This run uses the ASAP7 PDK with modified .lib files. The gates' delay, capacitance and power values were changed, so the results differ from those of the original ASAP7. The other PDK files (.lef, .gds, wire RC) are unchanged.

### config.mk
export PLATFORM = asap7
export DESIGN_NAME = snoop_bus_arbiter
export DESIGN_NICKNAME = d
export VERILOG_FILES = /design/src/rtl/cacheLinePackage.sv /design/src/rtl/rr_priority_picker.sv /design/src/rtl/snoop_bus_arbiter.sv
export SDC_FILE = /design/constraint.sdc
export NUM_CORES = 1
export LEC_CHECK = 0
export BUFFER_PORTS_ARGS = -buffer_cell BUFx4_ASAP7_75t_R
export CORE_ASPECT_RATIO = 1.2
export CORE_MARGIN = 0.5
export CORE_UTILIZATION = 40
export CORNER = TC
export DETAILED_ROUTE_END_ITERATION = 12
export PLACE_DENSITY = 0.76
export SLEW_MARGIN = 25
export SYNTH_ARGS = -nofsm -noshare
export SYNTH_HDL_FRONTEND = slang
export SYNTH_SLANG_ARGS = --single-unit
export TC_NLDM_LIB_FILES = /design/modified/asap7sc7p5t_AO_RVT_TT_nldm_211120.lib /design/modified/asap7sc7p5t_INVBUF_RVT_TT_nldm_220122.lib /design/modified/asap7sc7p5t_OA_RVT_TT_nldm_211120.lib /design/modified/asap7sc7p5t_SIMPLE_RVT_TT_nldm_211120.lib /design/modified/asap7sc7p5t_SEQ_RVT_TT_nldm_220123.lib
### constraint.sdc
# times in ps, capacitances in fF
create_clock -name clk -period 370 [get_ports clk]
set_input_delay 55.5 -clock clk [delete_from_list [all_inputs] [get_ports clk]]
set_output_delay 55.5 -clock clk [all_outputs]
set_load 5 [all_outputs]
### src/rtl/cacheLinePackage.sv
// rtl/cacheLinePackage.sv - shared cache-line bus types
// Purpose: bus operation and snoop-bus arbiter state encodings shared by
//          the cache controllers, the snoopers and the bus arbiter.
// Ports:   none (package).
package cacheLinePackage;

  typedef enum logic [2:0] {
    BUS_NONE,
    BUS_GETS,
    BUS_GETX,
    BUS_INV,
    BUS_PUTX
  } BusOp;

  typedef enum logic [1:0] {
    ARB_IDLE,
    ARB_BCAST,
    ARB_SNOOP,
    ARB_DONE
  } ArbState;

endpackage

### src/rtl/rr_priority_picker.sv
// rtl/rr_priority_picker.sv - round-robin first-set picker
// Purpose: picks the first set bit of reqVec at or after ptr, wrapping
//          modulo N. Purely combinational.
// Ports:
//   reqVec    in  N        candidate requests
//   ptr       in  log2(N)  search start position
//   winOneHot out N        one-hot winner (0 when no request)
//   winIdx    out log2(N)  winner index (don't-care when anyReq=0)
//   anyReq    out 1        at least one request set
module rr_priority_picker #(
  parameter int N = 4
) (
  input  logic [N-1:0]          reqVec,
  input  logic [$clog2(N)-1:0]  ptr,
  output logic [N-1:0]          winOneHot,
  output logic [$clog2(N)-1:0]  winIdx,
  output logic                  anyReq
);

  localparam int IW = $clog2(N);

  logic [2*N-1:0] doubled;
  logic [N-1:0]   rotated;
  logic [IW-1:0]  offset;
  logic [IW:0]    sum;
  logic           found;

  // Rotate so that bit 0 is the ptr position, find the lowest set bit,
  // then map the offset back to an absolute index.
  always_comb begin
    doubled = {reqVec, reqVec} >> ptr;
    rotated = doubled[N-1:0];
    found   = 1'b0;
    offset  = '0;
    for (int i = 0; i < N; i++) begin
      if (!found && rotated[i]) begin
        found  = 1'b1;
        offset = IW'(i);
      end
    end
    sum = {1'b0, ptr} + {1'b0, offset};
    if (sum >= (IW+1)'(N)) begin
      sum = sum - (IW+1)'(N);
    end
    winIdx    = sum[IW-1:0];
    winOneHot = found ? (N'(1) << winIdx) : '0;
    anyReq    = found;
  end

endmodule

### src/rtl/snoop_bus_arbiter.sv
// rtl/snoop_bus_arbiter.sv - round-robin snooping MESI bus arbiter
// Purpose: grants the shared snoop bus to one cache at a time, broadcasts
//          op/addr/source, collects the share line from the other caches
//          over a fixed snoop window and returns done + shared to the owner.
// Build option: ARB_PUTX_PRIORITY_EN - PUTX requests win over all others,
//          round-robin within each class.
// Ports:
//   clk          in   1                   clock
//   reset        in   1                   synchronous, active-high
//   req          in   NUM_CACHES          per-cache request
//   req_op       in   NUM_CACHES x BusOp  requested op
//   req_addr     in   NUM_CACHES x ADDR_W requested line address
//   snoop_share  in   NUM_CACHES          cache holds the line valid
//   gnt          out  NUM_CACHES          one-hot grant, BCAST..DONE
//   bus_valid    out  1                   one-cycle broadcast strobe
//   bus_op       out  BusOp               op on bus, BUS_NONE when idle
//   bus_addr     out  ADDR_W              address on bus
//   bus_src      out  log2(NUM_CACHES)    owning cache index
//   done         out  NUM_CACHES          one-cycle completion to owner
//   shared       out  1                   valid with done
module snoop_bus_arbiter
  import cacheLinePackage::*;
#(
  parameter int NUM_CACHES   = 4,
  parameter int ADDR_W       = 32,
  parameter int SNOOP_CYCLES = 2
) (
  input  logic                          clk,
  input  logic                          reset,
  input  logic [NUM_CACHES-1:0]         req,
  input  BusOp                          req_op [NUM_CACHES],
  input  logic [ADDR_W-1:0]             req_addr [NUM_CACHES],
  input  logic [NUM_CACHES-1:0]         snoop_share,
  output logic [NUM_CACHES-1:0]         gnt,
  output logic                          bus_valid,
  output BusOp                          bus_op,
  output logic [ADDR_W-1:0]             bus_addr,
  output logic [$clog2(NUM_CACHES)-1:0] bus_src,
  output logic [NUM_CACHES-1:0]         done,
  output logic                          shared
);

  localparam int IW = $clog2(NUM_CACHES);
  localparam int CW = (SNOOP_CYCLES > 1) ? $clog2(SNOOP_CYCLES) : 1;

  ArbState               state;
  logic [IW-1:0]         rrPtr;
  logic [CW-1:0]         snoopCnt;
  logic                  shareAcc;
  logic                  shareHit;
  logic [NUM_CACHES-1:0] winOneHot;
  logic [IW-1:0]         winIdx;
  logic                  anyWin;

`ifdef ARB_PUTX_PRIORITY_EN
  logic [NUM_CACHES-1:0] putxReq;
  logic [NUM_CACHES-1:0] putxOneHot;
  logic [IW-1:0]         putxIdx;
  logic                  putxAny;
  logic [NUM_CACHES-1:0] allOneHot;
  logic [IW-1:0]         allIdx;
  logic                  allAny;

  always_comb begin
    putxReq = '0;
    for (int i = 0; i < NUM_CACHES; i++) begin
      putxReq[i] = req[i] && (req_op[i] == BUS_PUTX);
    end
  end

  rr_priority_picker #(.N(NUM_CACHES)) putxPicker (
    .reqVec    (putxReq),
    .ptr       (rrPtr),
    .winOneHot (putxOneHot),
    .winIdx    (putxIdx),
    .anyReq    (putxAny)
  );

  rr_priority_picker #(.N(NUM_CACHES)) allPicker (
    .reqVec    (req),
    .ptr       (rrPtr),
    .winOneHot (allOneHot),
    .winIdx    (allIdx),
    .anyReq    (allAny)
  );

  // Any PUTX pending shadows the ordinary round-robin result.
  assign winOneHot = putxAny ? putxOneHot : allOneHot;
  assign winIdx    = putxAny ? putxIdx    : allIdx;
  assign anyWin    = allAny;
`else
  rr_priority_picker #(.N(NUM_CACHES)) allPicker (
    .reqVec    (req),
    .ptr       (rrPtr),
    .winOneHot (winOneHot),
    .winIdx    (winIdx),
    .anyReq    (anyWin)
  );
`endif

  // gnt is exactly onehot(src) while busy, so it doubles as the source mask.
  assign shareHit = |(snoop_share & ~gnt);

  always_ff @(posedge clk) begin
    if (reset) begin
      state     <= ARB_IDLE;
      rrPtr     <= '0;
      snoopCnt  <= '0;
      shareAcc  <= 1'b0;
      gnt       <= '0;
      done      <= '0;
      shared    <= 1'b0;
      bus_valid <= 1'b0;
      bus_op    <= BUS_NONE;
      bus_addr  <= '0;
      bus_src   <= '0;
    end else begin
      case (state)
        ARB_IDLE: begin
          if (anyWin) begin
            gnt       <= winOneHot;
            bus_valid <= 1'b1;
            bus_op    <= req_op[winIdx];
            bus_addr  <= req_addr[winIdx];
            bus_src   <= winIdx;
            state     <= ARB_BCAST;
          end
        end
        ARB_BCAST: begin
          bus_valid <= 1'b0;
          shareAcc  <= 1'b0;
          snoopCnt  <= '0;
          state     <= ARB_SNOOP;
        end
        ARB_SNOOP: begin
          // Last window cycle folds its own sample straight into shared.
          if (snoopCnt == CW'(SNOOP_CYCLES - 1)) begin
            done   <= gnt;
            shared <= (shareAcc | shareHit) && (bus_op != BUS_PUTX);
            state  <= ARB_DONE;
          end else begin
            shareAcc <= shareAcc | shareHit;
            snoopCnt <= snoopCnt + CW'(1);
          end
        end
        ARB_DONE: begin
          rrPtr    <= (bus_src == IW'(NUM_CACHES - 1)) ? '0 : bus_src + IW'(1);
          done     <= '0;
          shared   <= 1'b0;
          gnt      <= '0;
          bus_op   <= BUS_NONE;
          bus_addr <= '0;
          bus_src  <= '0;
          state    <= ARB_IDLE;
        end
        default: state <= ARB_IDLE;
      endcase
    end
  end

endmodule

### asap7_excerpts/config.mk
# From asap7/config.mk (excerpt)
# The design's config.mk overrides what is set with ?=.
export DONT_USE_CELLS          = *x1p*_ASAP7* *xp*_ASAP7*
export DONT_USE_CELLS          += SDF* ICG*
export PLACE_DENSITY ?= 0.60
export MIN_ROUTING_LAYER       ?= M2
export MIN_CLK_ROUTING_LAYER   ?= M4
export MAX_ROUTING_LAYER       ?= M7
### asap7_excerpts/tech.lef
# From asap7/lef/asap7_tech_1x_201209.lef (excerpt)
LAYER M1
  TYPE ROUTING ;
  DIRECTION VERTICAL ;
  PITCH 0.036 ;
  WIDTH 0.018 ;
END M1
LAYER M2
  TYPE ROUTING ;
  DIRECTION HORIZONTAL ;
  WIDTH 0.018 ;
  PITCH 0.045 0.036 ;
END M2
LAYER M3
  TYPE ROUTING ;
  DIRECTION VERTICAL ;
  PITCH 0.036 ;
  WIDTH 0.018 ;
END M3
LAYER M4
  TYPE ROUTING ;
  DIRECTION HORIZONTAL ;
  PITCH 0.048 ;
  WIDTH 0.024 ;
END M4
LAYER M5
  TYPE ROUTING ;
  DIRECTION VERTICAL ;
  PITCH 0.048 ;
  WIDTH 0.024 ;
END M5
LAYER M6
  TYPE ROUTING ;
  DIRECTION HORIZONTAL ;
  PITCH 0.064 ;
  WIDTH 0.032 ;
END M6
LAYER M7
  TYPE ROUTING ;
  DIRECTION VERTICAL ;
  PITCH 0.064 ;
  WIDTH 0.032 ;
  TYPE ROUTING ;
  DIRECTION VERTICAL ;
END M7
# From asap7/lef/asap7sc7p5t_28_R_1x_220121a.lef (excerpt)
SITE asap7sc7p5t
  CLASS CORE ;
  SIZE 0.054 BY 0.270 ;
END asap7sc7p5t
### asap7_excerpts/setRC.tcl
# From asap7/setRC.tcl (excerpt)
# Resistance in kohm and capacitance in fF, per um of wire. Final timing uses extracted values instead.
set_layer_rc -layer M2 -resistance 4.62311E-02 -capacitance 1.84542E-01
set_layer_rc -layer M3 -resistance 3.63251E-02 -capacitance 1.53955E-01
set_layer_rc -layer M4 -resistance 2.03083E-02 -capacitance 1.89434E-01
set_layer_rc -layer M5 -resistance 1.93005E-02 -capacitance 1.71593E-01
set_layer_rc -layer M6 -resistance 1.18619E-02 -capacitance 1.76146E-01
set_layer_rc -layer M7 -resistance 1.25311E-02 -capacitance 1.47030E-01
set_wire_rc -signal -resistance 3.23151E-02 -capacitance 1.73323E-01
set_wire_rc -clock -resistance 5.13971E-02 -capacitance 1.44549E-01
### asap7_excerpts/modified/cells.lib
/* modified .lib (not the original values) */
/* Excerpt of the modified library that the flow read. It holds, for a selection of cell families,
   the type with the most total area after synthesis of run 1. It also covers part of the worst
   setup path after synthesis of run 1. Delay tables are given for some arcs of that path, cut to
   the rows and columns near its slews and loads. Where several tables fit an arc's edges, the
   slowest sets its delay; tables that set no delay on this path are left out. The other tables are
   samples, cut to their first index points. All files have the units and conditions of the first.
   Other cells, attributes and tables are omitted. */
/* /design/modified/asap7sc7p5t_AO_RVT_TT_nldm_211120.lib (modified) */
library (asap7sc7p5t_AO_RVT_TT_nldm_211120) {
  delay_model : table_lookup;
  capacitive_load_unit (1,ff);
  leakage_power_unit : "1pW";
  time_unit : "1ps";
  voltage_unit : "1V";
  nom_voltage : 0.7;
  lu_table_template (delay_template_7x7_x1) {
    variable_1 : input_net_transition;
    variable_2 : total_output_net_capacitance;
  }
  power_lut_template (power_template_7x7_x1) {
    variable_1 : input_transition_time;
    variable_2 : total_output_net_capacitance;
  }
  cell (AO221x1_ASAP7_75t_R) {
    area : 0.1458;
    leakage_power () {
      value : 52.2315;
    }
    pin (Y) {
      direction : output;
      function : "(A1 * A2) + (B1 * B2) + (C)";
      max_capacitance : 46.08;
      timing () {
        related_pin : "B1";
        timing_sense : positive_unate;
        timing_type : combinational;
        when : "(A1 * !A2 * B2 * !C)";
        cell_rise (delay_template_7x7_x1) {
          index_1 ("5, 10");
          index_2 ("0.72, 1.44");
          values ( \
            "21.2054, 24.6575", \
            "22.5206, 25.9661" \
          );
        }
      }
      internal_power () {
        related_pin : "C";
        when : "(!A1 * !A2 * !B1 * !B2)";
        rise_power (power_template_7x7_x1) {
          index_1 ("5, 10");
          index_2 ("0.72, 1.44, 2.88");
          values ( \
            "0.0940732, 0.0978557, 0.101407", \
            "0.0918129, 0.0954332, 0.0992341" \
          );
        }
      }
    }
    pin (A1) {
      direction : input;
      capacitance : 0.467191;
      rise_capacitance : 0.460272;
      fall_capacitance : 0.467191;
    }
    pin (A2) {
      direction : input;
      capacitance : 0.43323;
      rise_capacitance : 0.431038;
      fall_capacitance : 0.43323;
    }
    pin (B1) {
      direction : input;
      capacitance : 0.512658;
      rise_capacitance : 0.512469;
      fall_capacitance : 0.512658;
    }
    pin (B2) {
      direction : input;
      capacitance : 0.480104;
      rise_capacitance : 0.480104;
      fall_capacitance : 0.474611;
    }
    pin (C) {
      direction : input;
      capacitance : 0.476841;
      rise_capacitance : 0.470499;
      fall_capacitance : 0.476841;
    }
  }
}
/* /design/modified/asap7sc7p5t_INVBUF_RVT_TT_nldm_220122.lib (modified) */
library (asap7sc7p5t_INVBUF_RVT_TT_nldm_211120) {
  lu_table_template (delay_template_7x7_x1) {
    variable_1 : input_net_transition;
    variable_2 : total_output_net_capacitance;
  }
  cell (BUFx2_ASAP7_75t_R) {
    area : 0.0729;
    leakage_power () {
      value : 53.2061;
    }
    pin (Y) {
      direction : output;
      function : "A";
      max_capacitance : 92.16;
      timing () {
        related_pin : "A";
        timing_sense : positive_unate;
        timing_type : combinational;
        cell_rise (delay_template_7x7_x1) {
          index_1 ("20, 40, 80");
          index_2 ("2.88, 5.76");
          values ( \
            "34.7004, 42.8877", \
            "42.2144, 50.4871", \
            "52.3437, 60.6764" \
          );
        }
      }
    }
    pin (A) {
      direction : input;
      capacitance : 0.470166;
      rise_capacitance : 0.470166;
      fall_capacitance : 0.470122;
    }
  }
  cell (INVx1_ASAP7_75t_R) {
    area : 0.04374;
    leakage_power () {
      value : 39.3923;
    }
    pin (Y) {
      direction : output;
      function : "!A";
      max_capacitance : 46.08;
      timing () {
        related_pin : "A";
        timing_sense : negative_unate;
        timing_type : combinational;
        cell_rise (delay_template_7x7_x1) {
          index_1 ("5, 10, 20");
          index_2 ("0.72, 1.44");
          values ( \
            "9.11744, 12.9905", \
            "11.4832, 15.333", \
            "15.303, 20.1546" \
          );
        }
      }
    }
    pin (A) {
      direction : input;
      capacitance : 0.663323;
      rise_capacitance : 0.663323;
      fall_capacitance : 0.663022;
    }
  }
}
/* /design/modified/asap7sc7p5t_OA_RVT_TT_nldm_211120.lib (modified) */
library (asap7sc7p5t_OA_RVT_TT_nldm_211120) {
  lu_table_template (delay_template_7x7_x1) {
    variable_1 : input_net_transition;
    variable_2 : total_output_net_capacitance;
  }
  cell (OA21x2_ASAP7_75t_R) {
    area : 0.10206;
    leakage_power () {
      value : 110.25;
    }
    pin (Y) {
      direction : output;
      function : "(A1 * B) + (A2 * B)";
      max_capacitance : 92.16;
      timing () {
        related_pin : "A1";
        timing_sense : positive_unate;
        timing_type : combinational;
        cell_rise (delay_template_7x7_x1) {
          index_1 ("5, 10");
          index_2 ("1.44, 2.88, 5.76");
          values ( \
            "25.2419, 29.6552, 37.3153", \
            "27.0619, 31.4723, 39.1229" \
          );
        }
      }
    }
    pin (A1) {
      direction : input;
      capacitance : 0.671168;
      rise_capacitance : 0.662045;
      fall_capacitance : 0.671168;
    }
    pin (A2) {
      direction : input;
      capacitance : 0.707718;
      rise_capacitance : 0.706548;
      fall_capacitance : 0.707718;
    }
    pin (B) {
      direction : input;
      capacitance : 0.692911;
      rise_capacitance : 0.692911;
      fall_capacitance : 0.683784;
    }
  }
}
/* /design/modified/asap7sc7p5t_SIMPLE_RVT_TT_nldm_211120.lib (modified) */
library (asap7sc7p5t_SIMPLE_RVT_TT_nldm_211120) {
  lu_table_template (delay_template_7x7_x1) {
    variable_1 : input_net_transition;
    variable_2 : total_output_net_capacitance;
  }
  power_lut_template (power_template_7x7_x1) {
    variable_1 : input_transition_time;
    variable_2 : total_output_net_capacitance;
  }
  cell (AND3x1_ASAP7_75t_R) {
    area : 0.08748;
    leakage_power () {
      value : 37.2812;
    }
    pin (Y) {
      direction : output;
      function : "(A * B * C)";
      max_capacitance : 46.08;
      timing () {
        related_pin : "B";
        timing_sense : positive_unate;
        timing_type : combinational;
        cell_rise (delay_template_7x7_x1) {
          index_1 ("10, 20, 40");
          index_2 ("0.72, 1.44, 2.88");
          values ( \
            "18.3161, 21.1578, 26.0618", \
            "20.035, 22.8605, 27.7576", \
            "22.9944, 25.9167, 30.8884" \
          );
        }
      }
      internal_power () {
        related_pin : "C";
        rise_power (power_template_7x7_x1) {
          index_1 ("5, 10, 20");
          index_2 ("0.72, 1.44");
          values ( \
            "0.114418, 0.119409", \
            "0.110656, 0.115418", \
            "0.105109, 0.10943" \
          );
        }
      }
    }
    pin (A) {
      direction : input;
      capacitance : 0.536677;
      rise_capacitance : 0.536083;
      fall_capacitance : 0.536677;
    }
    pin (B) {
      direction : input;
      capacitance : 0.503244;
      rise_capacitance : 0.503244;
      fall_capacitance : 0.492402;
    }
    pin (C) {
      direction : input;
      capacitance : 0.502584;
      rise_capacitance : 0.502584;
      fall_capacitance : 0.490742;
    }
  }
  cell (MAJx2_ASAP7_75t_R) {
    area : 0.13122;
    leakage_power () {
      value : 108.153;
    }
    pin (Y) {
      direction : output;
      function : "(A * B) + (A * C) + (B * C)";
      max_capacitance : 92.16;
      timing () {
        related_pin : "A";
        timing_sense : positive_unate;
        timing_type : combinational;
        cell_rise (delay_template_7x7_x1) {
          index_1 ("5, 10, 20");
          index_2 ("1.44, 2.88");
          values ( \
            "20.7162, 24.3922", \
            "22.1264, 25.7951", \
            "25.2186, 28.873" \
          );
        }
      }
    }
    pin (A) {
      direction : input;
      capacitance : 0.705189;
      rise_capacitance : 0.70476;
      fall_capacitance : 0.705189;
    }
    pin (B) {
      direction : input;
      capacitance : 1.3307;
      rise_capacitance : 1.32015;
      fall_capacitance : 1.3307;
    }
    pin (C) {
      direction : input;
      capacitance : 1.13163;
      rise_capacitance : 1.13163;
      fall_capacitance : 1.13065;
    }
  }
  cell (NAND2x1_ASAP7_75t_R) {
    area : 0.08748;
    leakage_power () {
      value : 38.3189;
    }
    pin (Y) {
      direction : output;
      function : "(!A) + (!B)";
      max_capacitance : 46.08;
    }
    pin (A) {
      direction : input;
      capacitance : 1.25753;
      rise_capacitance : 1.25753;
      fall_capacitance : 1.21154;
    }
    pin (B) {
      direction : input;
      capacitance : 1.25772;
      rise_capacitance : 1.25583;
      fall_capacitance : 1.25772;
    }
  }
  cell (NAND2x2_ASAP7_75t_R) {
    area : 0.1458;
    pin (Y) {
      direction : output;
      function : "(!A) + (!B)";
      max_capacitance : 92.16;
      timing () {
        related_pin : "B";
        timing_sense : negative_unate;
        timing_type : combinational;
        cell_rise (delay_template_7x7_x1) {
          index_1 ("20, 40, 80");
          index_2 ("5.76, 11.52, 23.04");
          values ( \
            "23.9415, 36.0655, 60.2483", \
            "31.5862, 44.1124, 68.0762", \
            "42.955, 58.8029, 83.8702" \
          );
        }
      }
    }
    pin (A) {
      direction : input;
      capacitance : 2.441;
      rise_capacitance : 2.441;
      fall_capacitance : 2.34638;
    }
    pin (B) {
      direction : input;
      capacitance : 2.59019;
      rise_capacitance : 2.58844;
      fall_capacitance : 2.59019;
    }
  }
  cell (NOR2x1_ASAP7_75t_R) {
    area : 0.08748;
    leakage_power () {
      value : 48.4171;
    }
    pin (Y) {
      direction : output;
      function : "(!A * !B)";
      max_capacitance : 46.08;
      timing () {
        related_pin : "A";
        timing_sense : negative_unate;
        timing_type : combinational;
        cell_rise (delay_template_7x7_x1) {
          index_1 ("5, 10, 20");
          index_2 ("0.72, 1.44");
          values ( \
            "7.59685, 9.89336", \
            "8.8276, 11.1422", \
            "10.7817, 13.3573" \
          );
        }
      }
    }
    pin (A) {
      direction : input;
      capacitance : 0.86117;
      rise_capacitance : 0.828819;
      fall_capacitance : 0.86117;
    }
    pin (B) {
      direction : input;
      capacitance : 0.874775;
      rise_capacitance : 0.874775;
      fall_capacitance : 0.872651;
    }
  }
  cell (OR2x2_ASAP7_75t_R) {
    area : 0.08748;
    leakage_power () {
      value : 75.093;
    }
    pin (Y) {
      direction : output;
      function : "(A) + (B)";
      max_capacitance : 92.16;
      timing () {
        related_pin : "A";
        timing_sense : positive_unate;
        timing_type : combinational;
        cell_rise (delay_template_7x7_x1) {
          index_1 ("5, 10, 20");
          index_2 ("1.44, 2.88, 5.76");
          values ( \
            "18.3163, 21.6561, 27.6307", \
            "20.0628, 23.4184, 29.3957", \
            "23.3963, 26.7086, 32.6835" \
          );
        }
      }
    }
    pin (A) {
      direction : input;
      capacitance : 0.57259;
      rise_capacitance : 0.559868;
      fall_capacitance : 0.57259;
    }
    pin (B) {
      direction : input;
      capacitance : 0.588463;
      rise_capacitance : 0.588463;
      fall_capacitance : 0.587102;
    }
  }
  cell (XOR2x2_ASAP7_75t_R) {
    area : 0.16038;
    leakage_power () {
      value : 110.076;
    }
    pin (Y) {
      direction : output;
      function : "(A * !B) + (!A * B)";
      max_capacitance : 92.16;
      timing () {
        related_pin : "A";
        timing_sense : positive_unate;
        timing_type : combinational;
        when : "!B";
        cell_rise (delay_template_7x7_x1) {
          index_1 ("5, 10, 20");
          index_2 ("1.44, 2.88, 5.76");
          values ( \
            "19.2618, 22.5285, 28.1271", \
            "20.2705, 23.5349, 29.1334", \
            "22.1408, 25.39, 30.969" \
          );
        }
      }
    }
    pin (A) {
      direction : input;
      capacitance : 1.12342;
      rise_capacitance : 1.02376;
      fall_capacitance : 1.12342;
    }
    pin (B) {
      direction : input;
      capacitance : 1.18588;
      rise_capacitance : 1.18588;
      fall_capacitance : 1.17649;
    }
  }
}
/* /design/modified/asap7sc7p5t_SEQ_RVT_TT_nldm_220123.lib (modified) */
library (asap7sc7p5t_SEQ_RVT_TT_nldm_220123) {
  lu_table_template (delay_template_7x7) {
    variable_1 : input_net_transition;
    variable_2 : total_output_net_capacitance;
  }
  power_lut_template (passive_power_template_7x1) {
    variable_1 : input_transition_time;
  }
  cell (DFFHQNx1_ASAP7_75t_R) {
    area : 0.2916;
    leakage_power () {
      value : 94.1922;
    }
    pin (QN) {
      direction : output;
      function : "IQN";
      max_capacitance : 46.08;
      timing () {
        related_pin : "CLK";
        timing_sense : non_unate;
        timing_type : rising_edge;
        cell_fall (delay_template_7x7) {
          index_1 ("5, 10");
          index_2 ("1.44, 2.88, 5.76, 11.52");
          values ( \
            "57.2109, 66.6077, 80.6495, 103.963", \
            "59.1741, 68.5719, 82.6141, 105.922" \
          );
        }
      }
    }
    pin (CLK) {
      direction : input;
      capacitance : 0.531704;
      rise_capacitance : 0.531403;
      fall_capacitance : 0.531704;
      internal_power () {
        when : "(!D * !QN)";
        fall_power (passive_power_template_7x1) {
          index_1 ("5, 10, 20");
          values ( \
            "0.84354, 0.838495, 0.829824" \
          );
        }
      }
    }
    pin (D) {
      direction : input;
      capacitance : 0.625881;
      rise_capacitance : 0.625881;
      fall_capacitance : 0.622391;
    }
    ff (IQN,IQNN) {
      clocked_on : "CLK";
      next_state : "!D";
    }
  }
}
(results with the modified .lib)
---- Word-level counts from Yosys, hierarchy flattened ----
Cells that the tools add are included.
W data, S select, Z words.
operators by class
  add/subtract/negate cells ............... 4
  reduce and logical (&&, ||, !) cells .... 18
  multipliers ............................. 0
  equal/unequal tests ..................... 8
  divide/modulo/power cells ............... 0
  bitwise operators ....................... 4
  multiplexer cells ....................... 36
  shifts and indexed selects .............. 2
  magnitude comparators ................... 2
operator list
  kind                   count
  $mux W32               3
  $bmux W32 S2           1
  $pmux W32 S2           1
  $pmux W4 S2            2
  $mux W2                7
  $reduce_and A2 Y1      5
  $mux W1                9
  $mux W3                3
  $mux W4                2
  $pmux W1 S2            4
  $pmux W2 S4            1
  $reduce_bool A2 Y1     4
  $shr A8 B2 Y4          1
  $bmux W3 S2            1
  $eq A2 B2 Y1 const B   3
  $ge A3 B3 Y1 const B   2
  $pmux W3 S2            1
  $and A4 B4 Y4          1
  $logic_and A1 B1 Y1    4
  $ne A2 B2 Y1 const B   2
  $not A4 Y4             1
  $pmux W2 S2            1
  $reduce_or A4 Y1       1
  $shl A1 B2 Y4 const A  1
  11 further kinds       13
storage, ports and cells
  RAM bits ................................ 0
  input bits .............................. 150
  word-level logic and storage cells ...... 85
  register bits ........................... 53
  memories kept ........................... 0
  output and inout port bits .............. 47
  bits in read-only memories .............. 0
  latch bits .............................. 0

---- Longest topological paths before layout ----
Gate-level depths: netlist of run 1.
  depth after elaboration ................. 20
  depth in mapped cells ................... 9

---- Cells and area by module ----
From an unflattened synthesis of run 1, not the netlist that was laid out.
second synthesis, totals
  cell total of the unflattened synthesis .. 519
  area, all modules ....................... 54.748 µm²
modules (own cells, without submodules)
  module              area an instance (µm²)  cells each  times used
  snoop_bus_arbiter   50.709                  483         1
  rr_priority_picker  4.039                   36          1

---- Worst setup path after synthesis of run 1 ----
No wires, ideal clock.
  path kind ............................... register -> register
  from .................................... reg rrPtr[0]
  to ...................................... reg bus_op[0]
  stages on the path, launching flop included .. 8
  path buffers ............................ 2
  period minus slack after synthesis ...... 310.2 ps
  arrival time ............................ 287.1 ps
  path slack .............................. 59.8 ps
  library setup time ...................... 23.2 ps
  cells stage by stage .................... DFFHQNx1 AO22x1 NAND2x2 BUFx2 BUFx2 AND3x1 AO21x1 AO221x1
on the way
  longest elaborated chain between the ends .. 20
  elaborated cells between the ends (all ways) .. 26
  those cells by class .................... add/sub (2); order compare (1); eq/ne (1); shift (1); mux (13); bitwise (1); reduce/logical (7)
RTL lines
  what                                           line                                                RTL
  start: declaration                             snoop_bus_arbiter.sv:47                             logic [IW-1:0] rrPtr;
  start signal: assignment                       snoop_bus_arbiter.sv:147                            rrPtr <= (bus_src == IW'(NUM_CACHES - 1)) ? '0 : bus_src + IW'(1);
  $shr A8 B2 Y4                                  rr_priority_picker.sv:31                            doubled = {reqVec, reqVec} >> ptr;
  $mux W1                                        rr_priority_picker.sv:36                            if (!found && rotated[i]) begin
  $logic_not A1 Y1                               rr_priority_picker.sv:36
  $logic_and A1 B1 Y1                            rr_priority_picker.sv:36
  $mux W1                                        rr_priority_picker.sv:36
  $logic_not A1 Y1                               rr_priority_picker.sv:36
  $logic_and A1 B1 Y1                            rr_priority_picker.sv:36
  $mux W1                                        rr_priority_picker.sv:36
  (+3 left out)                                  --
  $add A2 B2 Y3                                  rr_priority_picker.sv:41                            sum = {1'b0, ptr} + {1'b0, offset};
  $ge A3 B3 Y1 or $sub A2 B1 Y2 (tied branches)  rr_priority_picker.sv:42, rr_priority_picker.sv:43
  $mux W2                                        rr_priority_picker.sv:42                            if (sum >= (IW+1)'(N)) begin
  $not A2 Y3 (implied by the code)               snoop_bus_arbiter.sv:123                            bus_op <= req_op[winIdx];
  $bmux W3 S2                                    snoop_bus_arbiter.sv:123
  $mux W3 (implied by the code) (2 in a row)     snoop_bus_arbiter.sv:123
  $mux W3                                        snoop_bus_arbiter.sv:120                            if (anyWin) begin
  $pmux W3 S2                                    snoop_bus_arbiter.sv:118                            case (state)
  end signal: assignment                         snoop_bus_arbiter.sv:123
  end: declaration                               snoop_bus_arbiter.sv:36                             output BusOp bus_op,
Several ways; a longest one is shown, not always the timed one. The select of a mux whose other input is x is not followed.
A chain may end at the register's enable or synchronous reset.

---- Final worst setup path of run 1 ----
  from .................................... reg rrPtr[1]
  to ...................................... reg bus_op[0]
The elaborated chain is that of the path after synthesis.

---- The excerpt's cells in the synthesized netlist of run 1 ----
instances and area
  cell                           count  area of all instances (µm²)
  DFFHQNx1                       53     15.455
  AND3x1                         74     6.474
  AO221x1                        37     5.395
  INVx1                          92     4.024
  OA21x2                         37     3.776
  BUFx2                          29     2.114
  NOR2x1                         8      0.700
  NAND2x1                        5      0.437
  OR2x2                          4      0.350
  XOR2x2                         2      0.321
  NAND2x2                        2      0.292
  MAJx2                          1      0.131
  types not in the excerpt (15)  125    13.414
  all cells                      469    52.882

---- Worst setup path after synthesis of run 1, arc by arc ----
No wires, ideal clock.
start of the path
  path kind ............................... register -> register
  clock arrival at the launching flip-flop .. 0.0 ps
arc by arc
  cell      arc        transitions   input transition (ps)  load capacitance (fF)  cell delay (ps)  arrival at the output (ps)
  DFFHQNx1  CLK -> QN  rise -> fall  0.0                    3.75                   68.9             68.9
  AO22x1    B2 -> Y    fall -> fall  45.7                   2.59                   40.0             108.9
  NAND2x2   B -> Y     fall -> rise  21.9                   6.20                   25.6             134.5
  BUFx2     A -> Y     rise -> rise  44.0                   4.93                   49.1             183.6
  BUFx2     A -> Y     rise -> rise  35.5                   5.03                   46.7             230.3
  AND3x1    B -> Y     rise -> rise  35.7                   0.56                   21.7             252.0
  AO21x1    B -> Y     rise -> rise  9.1                    0.51                   13.2             265.2
  AO221x1   B1 -> Y    rise -> rise  9.3                    0.63                   21.9             287.1
end of the path
  arrival time ............................ 287.1 ps
  data required time ...................... 346.8 ps
  path slack .............................. 59.8 ps

(results with the modified .lib)
==> results of run 1 <==
-- worst max-delay path: stages, from the launching register on --
cell and delay, ps:
DFFHQNx1 90, INVx1 40, NAND2x1 30, AND2x2 21, AND3x1 21, BUFx3 53
OA21x2 41, AO221x1 19
-- registers in the layout, indices dropped and copies added (netlist names) --
register / count
bus_addr: 32
bus_op: 3
bus_src: 2
bus_valid: 1
done: 4
gnt: 4
rrPtr: 2
shareAcc: 1
shared: 1
snoopCnt: 1
state: 2
-- report_power, final --
group	leakage (nW)	internal, mW	switching [mW]
clock	0.711	0.0688	0.0605
combinational	25.1	0.175	0.165
sequential	4.87	0.319	0.0126
-- logic make-up after synthesis --
| kind of cell | count (synthesis) | share of synthesized area (%) |
|---|---|---|
| AOI/OAI and AO/OA | 170 | 36.9 |
| adders and majority gates | 1 | 0.248 |
| xor gates and xnor gates | 2 | 0.607 |
| buffers and inverters | 134 | 14.7 |
| DFF | 53 | 29.2 |
| and+or+nand+nor | 109 | 18.3 |
-- repair_timing --
item                                    CTS  global route
endpoints found under the hold margin     3             0
hold buffers                              1             0
endpoints found under the setup margin    0             0
-- final cells by class --
| cell class | count | share of cell area, % |
|---|---|---|
| well taps | 92 | 3.60 |
| flip-flops and latches | 53 | 20.7 |
| repair buffers | 210 | 28.8 |
| clock buffers | 7 | 1.54 |
| clock inverters | 1 | 0.117 |
| inverters | 92 | 5.40 |
| multi-input cells | 282 | 39.8 |
-- cell usage after synthesis (all sizes together) (2+ instances only) --
master	number	area share (%)
INV	92	7.6
AND3	74	12
DFFHQN	53	29
BUF	42	7.1
AO21	39	6.5
AO221	37	10
OA21	37	7.1
AOI21	36	7.9
AND2	13	2.2
AO22	9	2.2
NOR2	8	1.3
NAND2	7	1.4
AO32	5	1.1
OR2	4	0.66
OA211	3	0.66
OR3	2	0.33
XOR2	2	0.61
-- stage by stage --
stage | setup WS [ps] | utilization, % | area, µm²
floorplan | 59.8 | - | 52.9
global placement | 42.0 | 56.6 | 73.2
detailed placement | 37.0 | 56.6 | 73.2
CTS | 34.7 | 57.6 | 74.6
global route | 19.7 | 57.6 | 74.6
finish | 32.5 | 57.6 | 74.6
-- final timing paths --
kind	cells after the start	end	slack [ps]
max	7	bus_op[0]	33
max reg2reg	7	bus_op[0]	33
min	3	bus_src[1]	14
min reg2reg	2	done[3]	75
-- layer usage --
| layer | share of wire [%] | vias up |
|---|---|---|
| M1 | - | 1974 |
| M2 | 34 | 2412 |
| M3 | 49 | 345 |
| M4 | 11 | 112 |
| M5 | 5.5 | 0 |
| M6 | 0 | 0 |
| M7 | 0 | - |
==> impl_results.md, run 1 <==
- Worst-margin pin slew: 150 ps
- Ratio of cells with drive above 1 in the final layout: 43.7%
- Net Count, Synth: 619
- Syn-to-layout area delta: 41.0%
- Setup TNS: 0 ps
- Dpl cells: 728
- Yosys reg bits: 53
- Drt first pass iters: 4
- Hold Fails Final Rpt: 0
- M4 Track Usage GR: 4.70%
- Io pins: 197
- Ys Warns: 1
- Drt drc: 0
- Diode count: 0
- TritonCTS clock tree: built
- Hold_ws: 14.5 ps
- Final setup skew: 7.06 ps
- Cell row count: 46
- Status: complete, no violations
- DRT M2 WL: 446 µm
- RSZ-0062 raised after global routing: no
- VDD IR-drop max: 4.97 mV
- Nets: 794
- First-pass GRT wire length: 2150 µm
- Initial drt markers: 171
- Startpoint Class: register
- Routed length on M4: 150 µm
- Power Total: 0.800 mW
- Footprint of the multi-input gates: 29.7 µm²
- HP Class: input port to register
- Post-route non-filler standard cell count: 737
- Most Used Layer, Global Route: M3
- Post-DRT Antenna Nets: 0
- Chip width: 11.5 µm
- Tot GR Track Use: 10.5%
- DR vias/cell: 6.57
- Commonest non-fill, non-tap cells in the layout: BUFx4, INVx1, AND3x1
- Clock latency on the worst-skew pair: 85 ps
- Max Slew Vio Count: 0
- Initial Util: 40.9%
- Clock transition at the registers of the reported paths: 43 ps
- Vias in the first global route: 4856
- GR Util M2: 21.2%
- CP Max Fanout: 22
- Synthesized cell area: 52.9 µm²
- Cell area power density: 10700 nW/µm²
- Via count: 4843
- Leakage Power: 30.7 nW
- Clk root buf: BUFx4
- CTS max path bufs: 2
- Hold Startpoint: reset
- Peak Freq: 2960 MHz
- Clock sinks: 53
- CP required: 441 ps
- Worst reg2reg path startpoint: rrPtr[1]
- Critical path capture point type: register
- PortBufs: 196
- Final worst-path cycle share: 91.2%
- Crit path from: rrPtr[1]
- Dpl hpwl: 1030 µm
- Final min period: 337 ps
- DIE AREA: 156 µm²
- Slew Limit Headroom: 53.2%
- Cells after Synth: 469
- Core box area: 129 µm²
- Wirelength per Cell: 1.78 µm
- Pin count of the biggest net entering global routing: 51
- M3 Resource Use GR: 21.4%
- Ys flop type: DFFHQNx1
- Postcts setup bufs: 0
- Wire length on M3: 646 µm
- Routability-driven placement congestion ratio: 0.561
- Remaining Overflow, GRT: 0
- Die Height: 13.6 µm
- Critical path arrival: 408 ps
- Commonest non-fill, non-tap cell in the layout: BUFx4
- Syn_area_per_cell: 0.113 µm²
- Num CTS Buffers: 5
- Critical path type: register to register
- Max-Cap Viols: 0
- Drt total wl: 1320 µm
- Post-synthesis cell type count: 27
- Post-cts sizing count: 0
- Setup violators final: 0
- Htree depth: 2
- Fraction of registers with async set/reset: 0%
- Reg area: 15.5 µm²
- Fillers: 740
- Sequential fraction of the synthesis area: 29.2%
Power figures use the tool's default switching activity.
==> run 2: changes to the inputs <==
BUFFER_PORTS_ARGS = not set   (was -buffer_cell BUFx4_ASAP7_75t_R)
DONT_BUFFER_PORTS = 1   (was not set)
PLACE_DENSITY = 0.63   (was 0.76)
(results with the modified .lib)
==> run 2 against run 1 <==
  * Power decreased by 10%
  * Die area is the same
  * Cell count shrank 14%
  * Utilization shrank 10 points
  * Critical path depth increased by 1
  * Highest routed layer unchanged
  * Count of clock-buffer cells in the layout down 1
  * Maximum frequency decreased by 4.8%
  * Global-route usage down 0.52 points
  * Worst hold slack worse by 12 ps
  * Largest power group is now registers
==> impl_results.md, run 2 (same netlist as run 1, synthesis figures left out) <==
- DIE AREA: 156 µm² (unchanged)
- Dpl cells: 537 (-26%)
- Final setup skew: 6.16 ps (-0.900 ps)
- Max-Cap Viols: 0 (unchanged)
- Critical path capture point type: register
- DRT M2 WL: 427 µm (-4.3%)
- Routability-driven placement congestion ratio: 0.558 (-0.57%)
- Tot GR Track Use: 9.95% (-0.52 points)
- Critical path type: register to register
- Wire length on M3: 624 µm (-3.4%)
- CP Max Fanout: 18 (-18%)
- Status: complete, no violations
- Clock latency on the worst-skew pair: 84 ps (about the same)
- Pin count of the biggest net entering global routing: 52 (+2.0%)
- Dpl hpwl: 947 µm (-7.9%)
- Commonest non-fill, non-tap cell in the layout: INVx1
- VDD IR-drop max: 4.57 mV (-8.0%)
- Clock sinks: 53 (unchanged)
- First-pass GRT wire length: 2040 µm (-5.1%)
- Peak Freq: 2820 MHz (-4.8%)
- Setup violators final: 0 (unchanged)
- Via count: 4639 (-4.2%)
- Critical path arrival: 447 ps (+38 ps)
- Startpoint Class: register
- CP max stage delay: 86 ps (-4 ps)
- Chip width: 11.5 µm (unchanged)
- Num CTS Buffers: 5 (unchanged)
- Core box area: 129 µm² (unchanged)
- Ratio of cells with drive above 1 in the final layout: 33.1% (-11 points)
- Worst R2R Setup Slack: 15 ps (-17 ps)
- DR vias/cell: 7.31 (+11%)
- Routed length on M4: 163 µm (+8.7%)
- Core Util, Final: 47.3% (-10 points)
- Buf/Inv on CP: 3 (+1)
- Cell area power density: 11800 nW/µm² (+9.6%)
- Initial drt markers: 177 (+3.5%)
- Htree depth: 2 (unchanged)
- Max FFs per register: 32 (unchanged)
- Post-route non-filler standard cell count: 635 (-14%)
- Final min period: 355 ps (+17.2 ps)
- Leakage Power: 23.0 nW (-25%)
- CTS max path bufs: 2 (unchanged)
- Top delay family on crit path: compound AO/OA/AOI/OAI gates
- Remaining Overflow, GRT: 0 (unchanged)
- Power Total: 0.720 mW (-10%)
- Fin worst setup slack: 15.4 ps (-17.2 ps)
- Cell row count: 46 (unchanged)
- Hold Fails Final Rpt: 0 (unchanged)
- HP Class: input port to register
- Drt drc: 0 (unchanged)
- Clk root buf: BUFx4
- CP Cell Sequence: OR3x1 -> AOI22x1 -> NAND2x2 -> BUFx6f -> AO21x1 -> BUFx2 -> AO221x1 -> BUFx2
- Slew Limit Headroom: 66.3% (+13 points)
- Postcts setup bufs: 0 (unchanged)
- Diode count: 0 (unchanged)
- Commonest non-fill, non-tap cells in the layout: INVx1, BUFx2, AND3x1
- CP required: 462 ps (+21 ps)
- Drt first pass iters: 4 (unchanged)
- PortBufs: 0 (-100%)
- Drt total wl: 1300 µm (-0.84%)
- RSZ-0062 raised after global routing: no
- Io pins: 197 (unchanged)
- Syn-to-layout area delta: 15.7%
- Nets: 692 (-13%)
- Post-cts sizing count: 0 (unchanged)
- Final Instance Area: 61.2 µm² (-18%)
- Wirelength per Cell: 2.05 µm (+15%)
- Initial Util: 40.9% (unchanged)
- Vias in the first global route: 4518 (-7.0%)
- Most common cell on crit path: BUFx2
- Max Slew Vio Count: 0 (unchanged)
- Biggest register: bus_addr
- TritonCTS clock tree: built
- Slowest-stage cell, CP: DFFHQNx1
- Setup TNS: 0 ps (unchanged)
- Worst-margin pin slew: 108 ps (-42.1 ps)
- Dpl ws: 47.4 ps (+10.4 ps)
- Placed cell areas: 53.7 µm² (-27%)
- Final worst-path cycle share: 95.8% (+4.6 points)
- Clock transition at the registers of the reported paths: 45 ps (about the same)
- Die Height: 13.6 µm (unchanged)
- Hold_ws: 2.46 ps (-12.0 ps)
- Biggest regs: bus_addr x32, done x4, gnt x4
- Post-DRT Antenna Nets: 0 (unchanged)
==> run 2: cell count changes in the layout (fill, tap and decap cells not counted) <==
cell    delta
BUFx4    -196
INVx4      -1
BUFx2     +89
BUFx3      +4
INVx5      +1
INVx3      +1
BUFx24     -1
BUFx6f     +1
==> run 2: worst paths after layout <==
| kind | startpoint | to | cells after the start |
|---|---|---|---|
| worst max-delay path | rrPtr[0] | bus_addr[16] | 8 |
| worst min-delay path | req_addr[91] | bus_addr[27] | 3 |
| worst max register to register | rrPtr[0] | bus_addr[16] | 8 |
| worst min register to register | bus_valid | bus_valid | 2 |
==> run 2: cell type report <==
class                   count  area [µm²]
clock buffers               6       0.714
inverters                  92        4.02
multi-input cells         282        29.7
clock inverters             2       0.175
flip-flops and latches     53        15.5
well taps                  92        2.68
repair buffers            108        8.49
fillers                   676        68.2
==> run 2: tightest hold or removal path: stages <==
cell and delay (ps):
AND3x1 9, OA21x2 26, AO221x1 20
==> run 2: power by group <==
group	switching, mW	internal (mW)
registers	0.0123	0.319
logic	0.160	0.124
clock network	0.0620	0.0424
total	0.234	0.485
==> run 2: timing repair <==
item / 4_1_cts / 5_1_grt
endpoints found under the setup margin: 0 / 0
endpoints found under the hold margin: 41 / 12
hold buffers: 78 / 12
==> run 2: per-layer routing <==
layer	share of wire, %	track usage (%)	vias to the layer above
M3	48	20.6	417
M6	0	0	0
M5	6.7	3.95	0
M4	13	4.75	106
M1	-	-	1770
M7	0	0	-
M2	33	19.2	2346
